## src/rtl/text_term_writer.sv

```systemverilog
// text_term_writer: character terminal engine feeding the VRAM write port.
// Interprets a byte stream (printables, CR, LF, BS, TAB, FF), tracks the
// cursor, scrolls by advancing top_row and clears rows/screen with blank cells.
// Optional feature macro: TERM_ATTR_ESC_EN (ESC <attr> sets the write attribute).
module text_term_writer #(
  parameter int         COLS     = 80,
  parameter int         ROWS     = 30,
  parameter int         ADDR_W   = 13,
  parameter logic [7:0] DEF_ATTR = 8'h0F,
  parameter int         TAB_W    = 8
) (
  input  logic              clk,
  input  logic              rst,
  input  logic [7:0]        in_data,
  input  logic              in_valid,
  output logic              in_ready,
  output logic              vram_we,
  output logic [ADDR_W-1:0] vram_addr,
  output logic [15:0]       vram_wdata,
  input  logic              vram_wready,
  output logic [4:0]        top_row,
  output logic [ADDR_W-1:0] cursor_addr,
  output logic              busy
);

  localparam int COL_W = $clog2(COLS);
  localparam int ROW_W = 5;

  localparam logic [ADDR_W-1:0] COLS_A    = ADDR_W'(COLS);
  localparam logic [ADDR_W-1:0] LAST_BASE = ADDR_W'((ROWS - 1) * COLS);
  localparam logic [ADDR_W-1:0] LAST_CELL = ADDR_W'(ROWS * COLS - 1);
  localparam logic [ADDR_W-1:0] LAST_LCOL = ADDR_W'(COLS - 1);
  localparam logic [COL_W-1:0]  MAX_COL   = COL_W'(COLS - 1);
  localparam logic [ROW_W-1:0]  MAX_ROW   = ROW_W'(ROWS - 1);
  localparam logic [15:0]       CLR_WORD  = {DEF_ATTR, 8'h20};

`ifdef TERM_ATTR_ESC_EN
  typedef enum logic [2:0] {IDLE, PUT, CLRLINE, CLS, ESC} state_t;
`else
  typedef enum logic [2:0] {IDLE, PUT, CLRLINE, CLS} state_t;
`endif

  state_t state, state_n;

  logic [COL_W-1:0]  col, col_n;
  logic [ROW_W-1:0]  row, row_n;
  logic [ROW_W-1:0]  top_r, top_n;
  logic [ADDR_W-1:0] prow_base, base_n;   // physical row index * COLS of cursor row
  logic [ADDR_W-1:0] clr_cnt, cnt_n;
  logic              pend_clr, pend_n;    // PUT wrapped off the bottom row
  logic              we_n;
  logic [ADDR_W-1:0] addr_n;
  logic [15:0]       wdata_n;
  logic              rdy_n, busy_n;
  logic [7:0]        attr;

  logic              accept;
  logic              scroll;
  logic [ROW_W-1:0]  row_nl, top_nl;
  logic [ADDR_W-1:0] base_nl, cur_addr;

`ifdef TERM_ATTR_ESC_EN
  logic [7:0] attr_n;
`else
  assign attr = DEF_ATTR;
`endif

  // Next tab stop after column c, saturated at the last column.
  function automatic logic [COL_W-1:0] tab_stop(input logic [COL_W-1:0] c);
    logic [COL_W:0] nxt;
    nxt = ({1'b0, c} | (COL_W + 1)'(TAB_W - 1)) + (COL_W + 1)'(1);
    if (nxt > {1'b0, MAX_COL}) return MAX_COL;
    return nxt[COL_W-1:0];
  endfunction

  assign accept   = in_valid && in_ready;
  assign scroll   = (row == MAX_ROW);
  assign row_nl   = scroll ? row : row + ROW_W'(1);
  assign top_nl   = scroll ? ((top_r == MAX_ROW) ? '0 : top_r + ROW_W'(1)) : top_r;
  assign base_nl  = (prow_base == LAST_BASE) ? '0 : prow_base + COLS_A;
  assign cur_addr = prow_base + ADDR_W'(col);
  assign top_row  = top_r;

  // Next-state, cursor and VRAM write request decode.
  always_comb begin
    state_n = state;
    col_n   = col;
    row_n   = row;
    top_n   = top_r;
    base_n  = prow_base;
    cnt_n   = clr_cnt;
    pend_n  = pend_clr;
    we_n    = vram_we;
    addr_n  = vram_addr;
    wdata_n = vram_wdata;
`ifdef TERM_ATTR_ESC_EN
    attr_n  = attr;
`endif
    unique case (state)
      IDLE: begin
        if (accept) begin
          if (in_data >= 8'h20 && in_data <= 8'h7E) begin
            state_n = PUT;
            we_n    = 1'b1;
            addr_n  = cur_addr;
            wdata_n = {attr, in_data};
            if (col == MAX_COL) begin
              col_n  = '0;
              row_n  = row_nl;
              top_n  = top_nl;
              base_n = base_nl;
              pend_n = scroll;
            end else begin
              col_n = col + COL_W'(1);
            end
          end else begin
            unique case (in_data)
              8'h0D: col_n = '0;
              8'h0A: begin
                row_n  = row_nl;
                top_n  = top_nl;
                base_n = base_nl;
                if (scroll) begin
                  state_n = CLRLINE;
                  we_n    = 1'b1;
                  addr_n  = base_nl;
                  wdata_n = CLR_WORD;
                  cnt_n   = '0;
                end
              end
              8'h08: if (col != '0) col_n = col - COL_W'(1);
              8'h09: col_n = tab_stop(col);
              8'h0C: begin
                state_n = CLS;
                we_n    = 1'b1;
                addr_n  = '0;
                wdata_n = CLR_WORD;
                cnt_n   = '0;
              end
`ifdef TERM_ATTR_ESC_EN
              8'h1B: state_n = ESC;
`endif
              default: ;
            endcase
          end
        end
      end
      PUT: begin
        if (vram_we && vram_wready) begin
          if (pend_clr) begin
            state_n = CLRLINE;
            pend_n  = 1'b0;
            addr_n  = prow_base;
            wdata_n = CLR_WORD;
            cnt_n   = '0;
          end else begin
            state_n = IDLE;
            we_n    = 1'b0;
          end
        end
      end
      CLRLINE: begin
        if (!vram_we) begin
          we_n = 1'b1;
        end else if (vram_wready) begin
          if (addr_n == vram_addr && clr_cnt == LAST_LCOL) begin
            state_n = IDLE;
            we_n    = 1'b0;
          end else begin
            addr_n = vram_addr + ADDR_W'(1);
            cnt_n  = clr_cnt + ADDR_W'(1);
          end
        end
      end
      CLS: begin
        if (!vram_we) begin
          we_n    = 1'b1;
          addr_n  = '0;
          wdata_n = CLR_WORD;
          cnt_n   = '0;
        end else if (vram_wready) begin
          if (clr_cnt == LAST_CELL) begin
            state_n = IDLE;
            we_n    = 1'b0;
            col_n   = '0;
            row_n   = '0;
            top_n   = '0;
            base_n  = '0;
          end else begin
            addr_n = vram_addr + ADDR_W'(1);
            cnt_n  = clr_cnt + ADDR_W'(1);
          end
        end
      end
`ifdef TERM_ATTR_ESC_EN
      ESC: begin
        if (accept) begin
          attr_n  = in_data;
          state_n = IDLE;
        end
      end
`endif
      default: state_n = CLS;
    endcase

`ifdef TERM_ATTR_ESC_EN
    rdy_n  = (state_n == IDLE) || (state_n == ESC);
`else
    rdy_n  = (state_n == IDLE);
`endif
    busy_n = (state_n == CLS) || (state_n == CLRLINE);
  end

  // State register; reset parks the engine in CLS so the screen is wiped.
  always_ff @(posedge clk) begin
    if (rst) state <= CLS;
    else     state <= state_n;
  end

  // Cursor, scroll and VRAM port registers.
  always_ff @(posedge clk) begin
    if (rst) begin
      col         <= '0;
      row         <= '0;
      top_r       <= '0;
      prow_base   <= '0;
      clr_cnt     <= '0;
      pend_clr    <= 1'b0;
      vram_we     <= 1'b0;
      vram_addr   <= '0;
      vram_wdata  <= '0;
      in_ready    <= 1'b0;
      busy        <= 1'b1;
      cursor_addr <= '0;
`ifdef TERM_ATTR_ESC_EN
      attr        <= DEF_ATTR;
`endif
    end else begin
      col         <= col_n;
      row         <= row_n;
      top_r       <= top_n;
      prow_base   <= base_n;
      clr_cnt     <= cnt_n;
      pend_clr    <= pend_n;
      vram_we     <= we_n;
      vram_addr   <= addr_n;
      vram_wdata  <= wdata_n;
      in_ready    <= rdy_n;
      busy        <= busy_n;
      cursor_addr <= cur_addr;
`ifdef TERM_ATTR_ESC_EN
      attr        <= attr_n;
`endif
    end
  end

endmodule

```

## config.mk

```make
export PLATFORM = asap7
export DESIGN_NAME = text_term_writer
export DESIGN_NICKNAME = d
export VERILOG_FILES = /design/src/rtl/text_term_writer.sv
export SDC_FILE = /design/constraint.sdc
export NUM_CORES = 1
export LEC_CHECK = 0
export BUFFER_PORTS_ARGS = -buffer_cell BUFx2_ASAP7_75t_R
export CORE_ASPECT_RATIO = 1.1
export CORE_MARGIN = 1.2
export CORE_UTILIZATION = 40
export CORNER = TC
export CTS_BUF_LIST = BUFx4_ASAP7_75t_R BUFx8_ASAP7_75t_R BUFx16f_ASAP7_75t_R
export CTS_CLUSTER_DIAMETER = 5
export CTS_CLUSTER_SIZE = 8
export DETAILED_ROUTE_END_ITERATION = 7
export PLACE_DENSITY_LB_ADDON = 0.05
export SYNTH_ARGS = -nofsm -noshare
export SYNTH_HDL_FRONTEND = slang
export SYNTH_SLANG_ARGS = --single-unit
```

## constraint.sdc

```tcl
# times in ps, capacitances in fF
create_clock -name clk -period 401 [get_ports clk]
set_clock_uncertainty 5 [all_clocks]
set_input_delay 40.1 -clock clk [delete_from_list [all_inputs] [get_ports clk]]
set_output_delay 40.1 -clock clk [all_outputs]
set_load 2 [all_outputs]
```

# [Word-level counts from Yosys, hierarchy flattened]
# Index checks and enable logic that the tools add are counted.
# W data, S select, Z words.
[classes] add_sub_neg=9 n_mul=0 div_mod_pow=0 magnitude_cmp=3 n_eq_ne=40 n_shift=0 muxes=106 n_bitwise=0 reduce_logical=18
[ops] cell="$mux W13" count=30
[ops] cell="$pmux W13 S4" count=2
[ops] cell="$mux W16" count=6
[ops] cell="$pmux W13 S2" count=3
[ops] cell="$mux W5" count=14
[ops] cell="$mux W7" count=9
[ops] cell="$pmux W16 S3" count=1
[ops] cell="$eq A8 B4 Y1 const B" count=5
[ops] cell="$pmux W16 S2" count=1
[ops] cell="$mux W3" count=10
[ops] cell="$ne A2 B2 Y1 const B" count=14
[ops] cell="$add A13 B1 Y13 const B" count=2
[ops] cell="$eq A13 B12 Y1 const B" count=2
[ops] cell="$pmux W7 S3" count=1
[ops] cell="$reduce_and A7 Y1" count=3
[ops] cell="$mux W1" count=20
[ops] cell="$pmux W5 S2" count=2
[ops] cell="$pmux W7 S2" count=1
[ops] cell="$add A13 B7 Y13" count=1
[ops] cell="$add A13 B7 Y13 const B" count=1
[ops] cell="$eq A13 B7 Y1 const B" count=1
[ops] cell="$eq A3 B2 Y1 const B" count=4
[ops] cell="$ne A3 B3 Y1 const B" count=4
[ops] cell="$pmux W3 S4" count=1
[ops] cell="other kinds (30)" count=38
[word_totals] ff_bits=92 latchBits=0 ramBits=0 romBits=0 inputBits=12 n_memories=0

# [Depth between registers and ports, before layout]
# Gate-level depths: netlist of the first run.
[depth] ltp_word=12 ltp_mapped=11 depth_no_buf=10

# [Least setup slack after synthesis of the first run]
# Ideal clock, no wire load.
[synth_timing] path_kind="flip-flop to flip-flop" start="register col[0]" end="register vram_addr[6]" setup_time_ps=6.8 t_arrival_ps=374.2 required_ps=389.2 setup_slack_ps=15.1 stages_incl_launch_ff=12 period_less_slack_ps=385.9 path_cell_list="DFFHQNx1 -> BUFx2 -> NOR2x1 -> FAx1 -> MAJx2 -> MAJx2 -> MAJx2 -> MAJx2 -> XNOR2x2 -> NOR2x1 -> OR4x1 -> OA211x2"
[synth_between] elab_chain_len=4
[synth_rtl] item="start, declared" line_no="45" source="logic [COL_W-1:0] col, col_n;"
[synth_rtl] item="start signal, assigned" line_no="239" source="col <= col_n;"
[synth_rtl] item="$add A13 B7 Y13" line_no="81" source="assign cur_addr = prow_base + ADDR_W'(col);"
[synth_rtl] item="$mux W13" line_no="102" source="if (in_data >= 8'h20 && in_data <= 8'h7E) begin"
[synth_rtl] item="$mux W13" line_no="101" source="if (accept) begin"
[synth_rtl] item="$pmux W13 S4" line_no="99" source="unique case (state)"
[synth_rtl] item="end signal, assigned" line_no="246" source="vram_addr <= addr_n;"
[synth_rtl] item="end, declared" line_no="18" source="output logic [ADDR_W-1:0] vram_addr,"
# No other way between the ends. The select of a mux whose other input is x is not followed.
# A chain may end at the register's enable or synchronous reset.

# [Worst setup path in the final report of the first run]
[layout_timing] start="register prow_base[1]" end="register vram_addr[6]"
[layout_between] elab_chain_len=7 elab_cells_between_ends=9 cone_classes="2 x add/sub; 1 x eq/ne; 6 x mux"
[layout_rtl] item="start, declared" line_no="48" source="logic [ADDR_W-1:0] prow_base, base_n;"
[layout_rtl] item="start signal, assigned" line_no="242" source="prow_base <= base_n;"
[layout_rtl] item="$add A13 B7 Y13 or $eq A13 B12 Y1 (tied branches)" line_no="80" source="assign base_nl = (prow_base == LAST_BASE) ? '0 : prow_base + COLS_A;"
[layout_rtl] item="$mux W13" line_no="80"
[layout_rtl] item="$mux W13" line_no="123" source="if (scroll) begin"
[layout_rtl] item="$pmux W13 S2" line_no="117" source="unique case (in_data)"
[layout_rtl] item="$mux W13 (*)" line_no="102"
[layout_rtl] item="$mux W13 (*)" line_no="101"
[layout_rtl] item="$pmux W13 S4 (*)" line_no="99"
# Every way passes the cells marked *; elsewhere a longest branch is shown, timed or not. The select of a mux whose other input is x is not followed.

==> results of run 1 <==
sequential cells by signal, summed over array words and instances (netlist names):
name / count
pend_clr: 1
vram_we: 1
cursor_addr: 13
vram_wdata: 8
clr_cnt: 13
col: 7
row: 5
prow_base: 13
in_ready: 1
top_row: 5
state: 2
vram_addr: 13
worst max-delay path, cell delays in order (launching register included):
cell and delay [ps]:
DFFHQNx1 73, INVx1 29, FAx1 33, MAJx2 36, MAJx2 32, MAJx2 30
MAJx2 28, XNOR2x2 33, NOR2x1 13, OR4x1 36, OA211x2 36
cell usage after synthesis (all sizes together):
master	number
NOR3	2
AO222	3
OAI22	4
BUF	53
NOR2	46
AND4	11
NAND2	25
OA31	2
AOI211	2
FA	1
DFFHQN	82
XOR2	7
OR3	28
OA22	4
OA211	24
AO32	9
AO21	38
AOI221	2
MAJ	7
AO22	4
OA21	50
AND3	49
AOI21	11
OR5	6
OAI21	15
TIELO	1
OA222	5
AO221	7
AOI22	1
OR2	14
XNOR2	31
NAND3	5
OR4	17
INV	89
AND5	4
AND2	36
routing by layer:
| layer | GRT usage, % | vias up |
|---|---|---|
| M2 | 18.1 | 3515 |
| M7 | 0 | - |
| M5 | 2.39 | 0 |
| M1 | - | 2522 |
| M6 | 0 | 0 |
| M3 | 18.7 | 272 |
| M4 | 1.37 | 58 |
how the worst min path moves through the flow:
stage          startpoint       endpoint  slack, ps  depth (start not counted)
6_report       in_data[4]  vram_wdata[4]          8                          3
5_1_grt        in_data[4]  vram_wdata[4]          4                          3
4_1_cts        in_data[4]  vram_wdata[4]          5                          3
3_5_place_dp   clr_cnt[3]     clr_cnt[3]         62                          2
3_3_place_gp   clr_cnt[3]     clr_cnt[3]         60                          2
2_1_floorplan  in_data[0]  vram_wdata[0]         58                          2
through the flow:
stage	hold slack, ps	instances
finish	8.10	877
global route	3.77	877
CTS	5.33	875
detailed placement	62.2	859
global placement	60.4	859
floorplan	57.9	699
logic make-up after synthesis:
logic type               synth area share [%]
AND/OR/NAND/NOR                          27.4
AO/OA/AOI/OAI                            25.1
buffers and inverters                    9.80
flip-flops                               28.9
XOR/XNOR                                 7.44
adder cells (fa/ha/maj)                  1.35
other                                  0.0528
power groups by stage:
stage / Clock [W] / Combinational [W] / Sequential (W)
global route: 0.000160 / 0.000180 / 0.000272
floorplan: 0 / 0.000141 / 0.000280
detailed placement: 0 / 0.000170 / 0.000282
CTS: 0.000154 / 0.000170 / 0.000271
finish: 0.000150 / 0.000171 / 0.000271
global placement: 0 / 0.000169 / 0.000281
layout make-up:
| cell class | instances | area, sq um |
|---|---|---|
| inverters | 89 | 3.91 |
| flip-flops and latches | 82 | 23.9 |
| clock inverters | 5 | 0.335 |
| tie cells | 5 | 0.219 |
| well taps | 110 | 3.21 |
| repair buffers | 105 | 8.49 |
| clock buffers | 11 | 1.27 |
| multi-input cells | 470 | 50.8 |
| fillers | 1099 | 111 |
==> impl_metrics.toml, run 1 <==
[placement]
gp_congestion = 0.560
hpwl_um = 1450
placed_cell_area_sq_um = 90.3
port_buffers = 56
pre_cts_ws_ps = 8.05

[power]
p_switching_w = 0.000198
leakagePower_nw = 92.9
seqPwrFrac_pct = 45.7
intPower_w = 0.000395
switching_share_pct = 33.4
power.density_nw_per_um2 = 6430
clockPowerShare_pct = 25.4
ir_drop_mv = 1.87
pwr-share-comb_pct = 28.9
power.total_w = 0.000592

[outcome]
outcome = "complete, no violations"

[sta]
worst_pin_slew_ps = 92.6
rsz0062_at_grt = "false"
slew_headroom_pct = 71.1
finalMaxSlewViolations = 0
worst_slack_ps = 8.64
finalHoldViolations = 0
tns_ps = 0
period_share_pct = 97.8
setup_viol = 0
max_freq_mhz = 2550
fin_crit_ps = 392

[critical_path]
timing.rr.end = "vram_addr[6]"
crit_path_end_kind = "flop"
cp-start-kind = "flop"
r2r.worst_path.cells = 10
rrSetupSlack_ps = 9
path_max_fanout = 6
critPathKind = "reg -> reg"
required_ps = 457
crit_start = "prow_base[1]"
r2r-start = "prow_base[1]"
crit_arrival_ps = 448
endpoint = "vram_addr[6]"

[die]
die-area_sq_um = 282
die_h_um = 17.5
initial_utilization_pct = 40.8
rows = 55
ioPinCount = 62
die_w_um = 16.1
coreArea_sq_um = 203

[clock_network]
root_buffer = "BUFx4"
clock_sinks = 82
clk-insertion-delay-late_ps = 67
postCtsSetupBuffers = 0
numCtsBuffers = 9
hold_buffers = 0
htree_levels = 3
clk_path_buf_depth = 2
cts_resized = 0
cts_tree = "done"
clk_pin_slew_ps = 27

[global_routing]
grt_pass1_vias = 6089
grt_pass1_wl_um = 3060
gr-total-overflow = 0
grt_start_max_net_pins = 27
track_usage_pct = 8.44

[yosys]
synth_area_leader_cell = "DFFHQNx1"
yosysUniqueCellTypes = 45
yosys-top-cells-area = "DFFHQNx1 29%, OA21x2 6.2%, XNOR2x2 5.2%, NOR2x1 4.9%, AND3x1 4.8%"
netlist_area_sq_um = 82.9
synth_top_area_share_pct = 28.9
ys_seq_elements = 82
ys_seq_area_share_pct = 28.9
netlist_instances = 695
ys.warnings.count = 1
avgSynthCellArea_sq_um = 0.119

[detailed_routing]
top_layer = "M5"
drtIter0Drc = 214
drc = 0
dr.pass1.iters = 4
wl_m3_um = 1020
wl_m2_um = 760
routed_wl_um = 1930
wl_per_cell_um = 2.21
routed-wl-m4_um = 95
routed_via_density = 7.26
vias = 6367
antenna_left = 0

[finish]
final_core_util_pct = 45.4
mostFrequentLayoutCells = "88 x INVx1, 82 x DFFHQNx1, 56 x BUFx2, 50 x OA21x2, 47 x BUFx3"
syn_to_final_growth_pct = 11.2
layout-drive-gt1-share_pct = 40.0
n_antenna_cell = 0
final_area_sq_um = 92.1
fin_nets = 775
layout_commonest_cell = "INVx1"

[worst_hold_path]
hp-class = "in -> reg"

[run]
maxCapViolCount = 0
Power figures use the tool's default switching activity.
==> run 2: changes to the inputs <==
REMOVE_ABC_BUFFERS = 1   (was not set)
==> run 2 against run 1 <==
Effect of this change: total power is 6.5% higher; core utilization is 0.50 points higher; first-iteration DRC count is 41% lower; via count is 1.5% higher; die area stayed put; non-clock buffer count is 5 higher; combinational power is 4% higher; setup slack better by 1.6 ps; global-route usage hardly changed; largest cell class unchanged.
==> impl_metrics.toml, run 2 (synthesized netlist as in run 1, its figures left out) <==
[outcome]
outcome = "complete, no violations"

[sta]
setup_viol = 0
period_share_pct = 97.4
finalHoldViolations = 0
worst_pin_slew_ps = 90.3
slew_headroom_pct = 71.8
fin_crit_ps = 391
timing.hold.ws_ps = 8.77
finalMaxSlewViolations = 0
max_freq_mhz = 2560
tns_ps = 0
rsz0062_at_grt = "false"

[die]
die_h_um = 17.5
rows = 55
initial_utilization_pct = 40.8
ioPinCount = 62
die-area_sq_um = 282
die_w_um = 16.1
coreArea_sq_um = 203

[power]
intPower_w = 0.000430
seqPwrFrac_pct = 43.0
clockPowerShare_pct = 29.0
ir_drop_mv = 1.57
power.total_w = 0.000631
switching_share_pct = 31.8
power.density_nw_per_um2 = 6770
pwr-share-comb_pct = 28.0
p_switching_w = 0.000201
leakagePower_nw = 94.6

[global_routing]
gr-total-overflow = 0
grt_pass1_wl_um = 3050
track_usage_pct = 8.43
grt_pass1_vias = 5927
grt_start_max_net_pins = 33

[worst_hold_path]
whs_path_depth = 3
hp-class = "in -> reg"

[clock_network]
root_buffer = "BUFx4"
hold_buffers = 0
clk_path_buf_depth = 2
htree_levels = 3
numCtsBuffers = 9
cts_tree = "done"
clk-insertion-delay-late_ps = 67
clock_sinks = 82
clk_pin_slew_ps = 27

[critical_path]
worstSetupPathDepth = 9
cp_top_family = "simple AND/OR/NAND/NOR gates"
max_stage_delay_ps = 59
cp-start-kind = "flop"
critPathBufInv = 1
path_max_fanout = 7
crit_top_cell = "OR4x1"
crit_path_end_kind = "flop"
crit_arrival_ps = 440
worstPathCellList = "OR4x1 -> OR4x1 -> OR4x1 -> AND3x2 -> OA211x2 -> BUFx4f -> NAND2x2 -> OR3x1 -> AND3x2"
required_ps = 450
critPathKind = "reg -> reg"
critical_path.slowest_cell = "DFFHQNx1"
r2r.worst_path.cells = 9

[finish]
layout_commonest_cell = "INVx1"
multi_input_area_sq_um = 50.8
instances_no_fill = 882
fin_nets = 780
fillers = 1107
mostFrequentLayoutCells = "88 x INVx1, 82 x DFFHQNx1, 56 x BUFx2, 50 x OA21x2, 50 x BUFx3"
n_antenna_cell = 0
layout-drive-gt1-share_pct = 40.4
syn_to_final_growth_pct = 12.4
seq_area_sq_um = 23.9

[detailed_routing]
drtIter0Drc = 126
dr.pass1.iters = 4
wl_per_cell_um = 2.24
routed_wl_um = 1980
antenna_left = 0
routed_via_density = 7.33
drc = 0
vias = 6464

[placement]
port_buffers = 56
hpwl_um = 1510
gp_congestion = 0.564
dp_cells = 863

[run]
maxCapViolCount = 0
==> run 2: routing by layer <==
metal | vias up | track usage, % | wire length, um
M5 | 2 | 1.75 | 44
M4 | 52 | 1.84 | 124
M1 | 2534 | - | -
M3 | 330 | 18.0 | 998
M7 | - | 0 | 0
M6 | 0 | 0 | 3
M2 | 3546 | 19.1 | 805
==> run 2: worst register-to-register path, stage delays in order, from the launching register on <==
cell and delay [ps]:
DFFHQNx1 59, OR4x1 50, OR4x1 47, OR4x1 40, AND3x2 23, OA211x2 50, BUFx4f 31, NAND2x2 24
OR3x1 22, AND3x2 27
==> run 2: worst paths after layout <==
path | from | end | slack, ps
setup / recovery | clr_cnt[3] | clr_cnt[12] | 10
hold / removal | in_data[3] | vram_wdata[3] | 9
setup reg to reg | clr_cnt[3] | clr_cnt[12] | 10
hold reg to reg | vram_addr[10] | vram_addr[10] | 65
==> run 2: what timing repair did <==
| item | CTS | global route |
|---|---|---|
| setup buffers | 0 | 3 |
| setup endpoints to repair | 0 | 1 |
| resized for setup | 0 | 1 |
==> run 2: per-stage QoR <==
stage | cell area [sq um] | util [%] | setup slack (ps)
finish | 93.1 | 45.9 | 10.3
global route | 93.1 | 45.9 | 0.155
CTS | 92.8 | 45.8 | 2.65
detailed placement | 90.7 | 44.7 | 4.35
global placement | 90.7 | 44.7 | 10.6
floorplan | 78.8 | - | -6.14
==> run 2: final cells by class <==
cell class,count,share of cell area (%)
repair buffers,110,9.68
flip-flops and latches,82,25.7
tie cells,5,0.235
multi-input cells,470,54.5
clock inverters,2,0.157
inverters,89,4.20
clock buffers,14,2.08
well taps,110,3.44
==> run 2: power by group through the flow <==
stage	clock (W)	sequential, W	combinational [W]
floorplan	0	0.000283	0.000119
global placement	0	0.000282	0.000173
detailed placement	0	0.000282	0.000173
CTS	0.000186	0.000272	0.000174
global route	0.000193	0.000272	0.000185
finish	0.000183	0.000271	0.000177
==> run 3: changes to the inputs <==
PLACE_DENSITY = 0.69   (was not set)
PLACE_DENSITY_LB_ADDON = not set   (was 0.05)
clock period = 320 ps   (was 401 ps; I/O delays follow)
==> run 3 against run 2 <==
Effect of this change: the flow now finishes with violations (negative setup slack); cell count rose by 15%; total power rose by 37%; sequential share of layout area fell by 3.3 points; critical endpoint is now vram_addr[12].
==> impl_metrics.toml, run 3 (synthesized netlist as in run 1, its figures left out) <==
[sta]
worst_pin_slew_ps = 106
finalHoldViolations = 0
rsz0062_at_grt = "true"
timing.hold.ws_ps = 8.56
finalMaxSlewViolations = 0
fin_crit_ps = 357
worst_slack_ps = -36.5
period_share_pct = 111
max_freq_mhz = 2800
setup_viol = 53
slew_headroom_pct = 66.8

[critical_path]
critical_path.slowest_cell = "DFFHQNx1"
required_ps = 380
critPathKind = "reg -> reg"
r2r-start = "col[0]"
crit_arrival_ps = 416
timing.rr.end = "vram_addr[12]"
worstPathCellList = "NOR2x1 -> FAx1 -> MAJx2 -> MAJx2 -> OR4x1 -> AO21x1 -> XNOR2x2 -> AO221x1 -> OA211x2 -> OA21x2"
crit_path_end_kind = "flop"
worstSetupPathDepth = 10
r2r.worst_path.cells = 10
crit_top_cell = "MAJx2"
critPathBufInv = 0
cp_top_family = "compound AO/OA/AOI/OAI gates"
rrSetupSlack_ps = -37
max_stage_delay_ps = 63
path_max_fanout = 3
cp-start-kind = "flop"

[detailed_routing]
dr.pass1.iters = 4
routed_wl_um = 1890
vias = 6939
wl_per_cell_um = 1.86
antenna_left = 0
routed_via_density = 6.82
drc = 0
drtIter0Drc = 148

[run]
maxCapViolCount = 0

[global_routing]
grt_pass1_vias = 6441
grt_pass1_wl_um = 3010
track_usage_pct = 8.19
grt_start_max_net_pins = 38
gr-total-overflow = 0

[die]
die-area_sq_um = 282
die_w_um = 16.1
initial_utilization_pct = 40.8
ioPinCount = 62
rows = 55
die_h_um = 17.5
coreArea_sq_um = 203

[clock_network]
numCtsBuffers = 9
clk_path_buf_depth = 2
htree_levels = 3
clk-insertion-delay-late_ps = 67
cts_tree = "done"
root_buffer = "BUFx4"
clock_sinks = 82
clk_pin_slew_ps = 26

[power]
leakagePower_nw = 123
ir_drop_mv = 2.40
power.total_w = 0.000864
power.density_nw_per_um2 = 8070

[placement]
port_buffers = 56
dp_cells = 979
gp_congestion = 0.595
placed_cell_area_sq_um = 102
hpwl_um = 1450

[finish]
fillers = 1062
mostFrequentLayoutCells = "167 x BUFx3, 86 x INVx1, 81 x DFFHQNx1, 58 x BUFx2, 50 x OA21x2"
syn_to_final_growth_pct = 29.3
n_antenna_cell = 0
layout_commonest_cell = "BUFx3"
instances_no_fill = 1017
layout-drive-gt1-share_pct = 51.0
final_area_sq_um = 107
fin_nets = 915

[outcome]
outcome = "finished with violations"
violations = "negative setup slack"

[worst_hold_path]
whs_path_depth = 3
hp-class = "in -> reg"
min_from = "in_data[6]"
worstHoldEndpoint = "vram_wdata[6]"
-- run 3: cell count changes in the layout (fill, tap and decap cells not counted), moves of 3 or more --
cell / before / now
BUFx6f: 3 / 19
BUFx3: 50 / 167
AND3x1: 45 / 40
NAND2x2: 1 / 5
NAND2x1: 24 / 20
AND3x4: 0 / 3
-- run 3: worst reg2reg max path: stages, from the launching register on --
cell	delay [ps]
DFFHQNx1	63
NOR2x1	19
FAx1	27
MAJx2	35
MAJx2	32
OR4x1	35
AO21x1	23
XNOR2x2	27
AO221x1	30
OA211x2	35
OA21x2	24
-- run 3: metal layers --
metal	vias to the layer above	routed length, um	share of wire [%]	GRT usage, %
M1	2805	-	-	-
M2	3748	698	37	17.2
M3	321	985	52	17.8
M4	65	137	7.2	1.63
M5	0	72	3.8	2.90
M6	0	0	0	0
M7	-	0	0	0
-- run 3: power by group --
| part | total, W | internal, W | switching (W) |
|---|---|---|---|
| sequential | 0.000333 | 0.000325 | 0.00000859 |
| clock | 0.000240 | 0.000126 | 0.000113 |
| combinational | 0.000291 | 0.000147 | 0.000144 |
| total | 0.000864 | 0.000598 | 0.000266 |
-- run 3: area by class of cell --
type,count,area (sq um),share of cell area [%]
clock buffer,15,2.11,1.97
timing repair buffer,244,21.6,20.2
tie,5,0.219,0.204
inverter,89,3.95,3.69
multi-input combinational,471,52.0,48.5
clock inverter,1,0.102,0.0953
tap,110,3.21,2.99
sequential,82,23.9,22.3
-- run 3: per-stage QoR --
| step | worst slack [ps] | util, % | setup TNS, ps |
|---|---|---|---|
| after CTS | -37.9 | 52.4 | -672 |
| final | -36.5 | 52.8 | -686 |
| after detailed placement | -39.3 | 50.0 | -1224 |
| after global placement | -36.9 | 50.0 | -1131 |
| after global routing | -44.9 | 52.8 | -1162 |
| after floorplan | -87.1 | - | -2821 |
-- run 3: what timing repair did --
action	4_1_cts	5_1_grt
hold buffers	0	1
hold endpoints to repair	0	1
setup endpoints to repair	58	59
pin swaps	54	23
setup buffers	13	6
gates resized for setup	24	7
cloned	3	0
-- run 3: worst max path at each step --
| stage | start | to | slack, ps |
|---|---|---|---|
| detailed placement | clr_cnt[2] | clr_cnt[2] | -39 |
| floorplan | col[3] | row[4] | -87 |
| CTS | col[0] | vram_addr[12] | -38 |
| finish | col[0] | vram_addr[12] | -37 |
| global placement | clr_cnt[3] | clr_cnt[2] | -37 |
| global route | col[1] | vram_addr[12] | -45 |
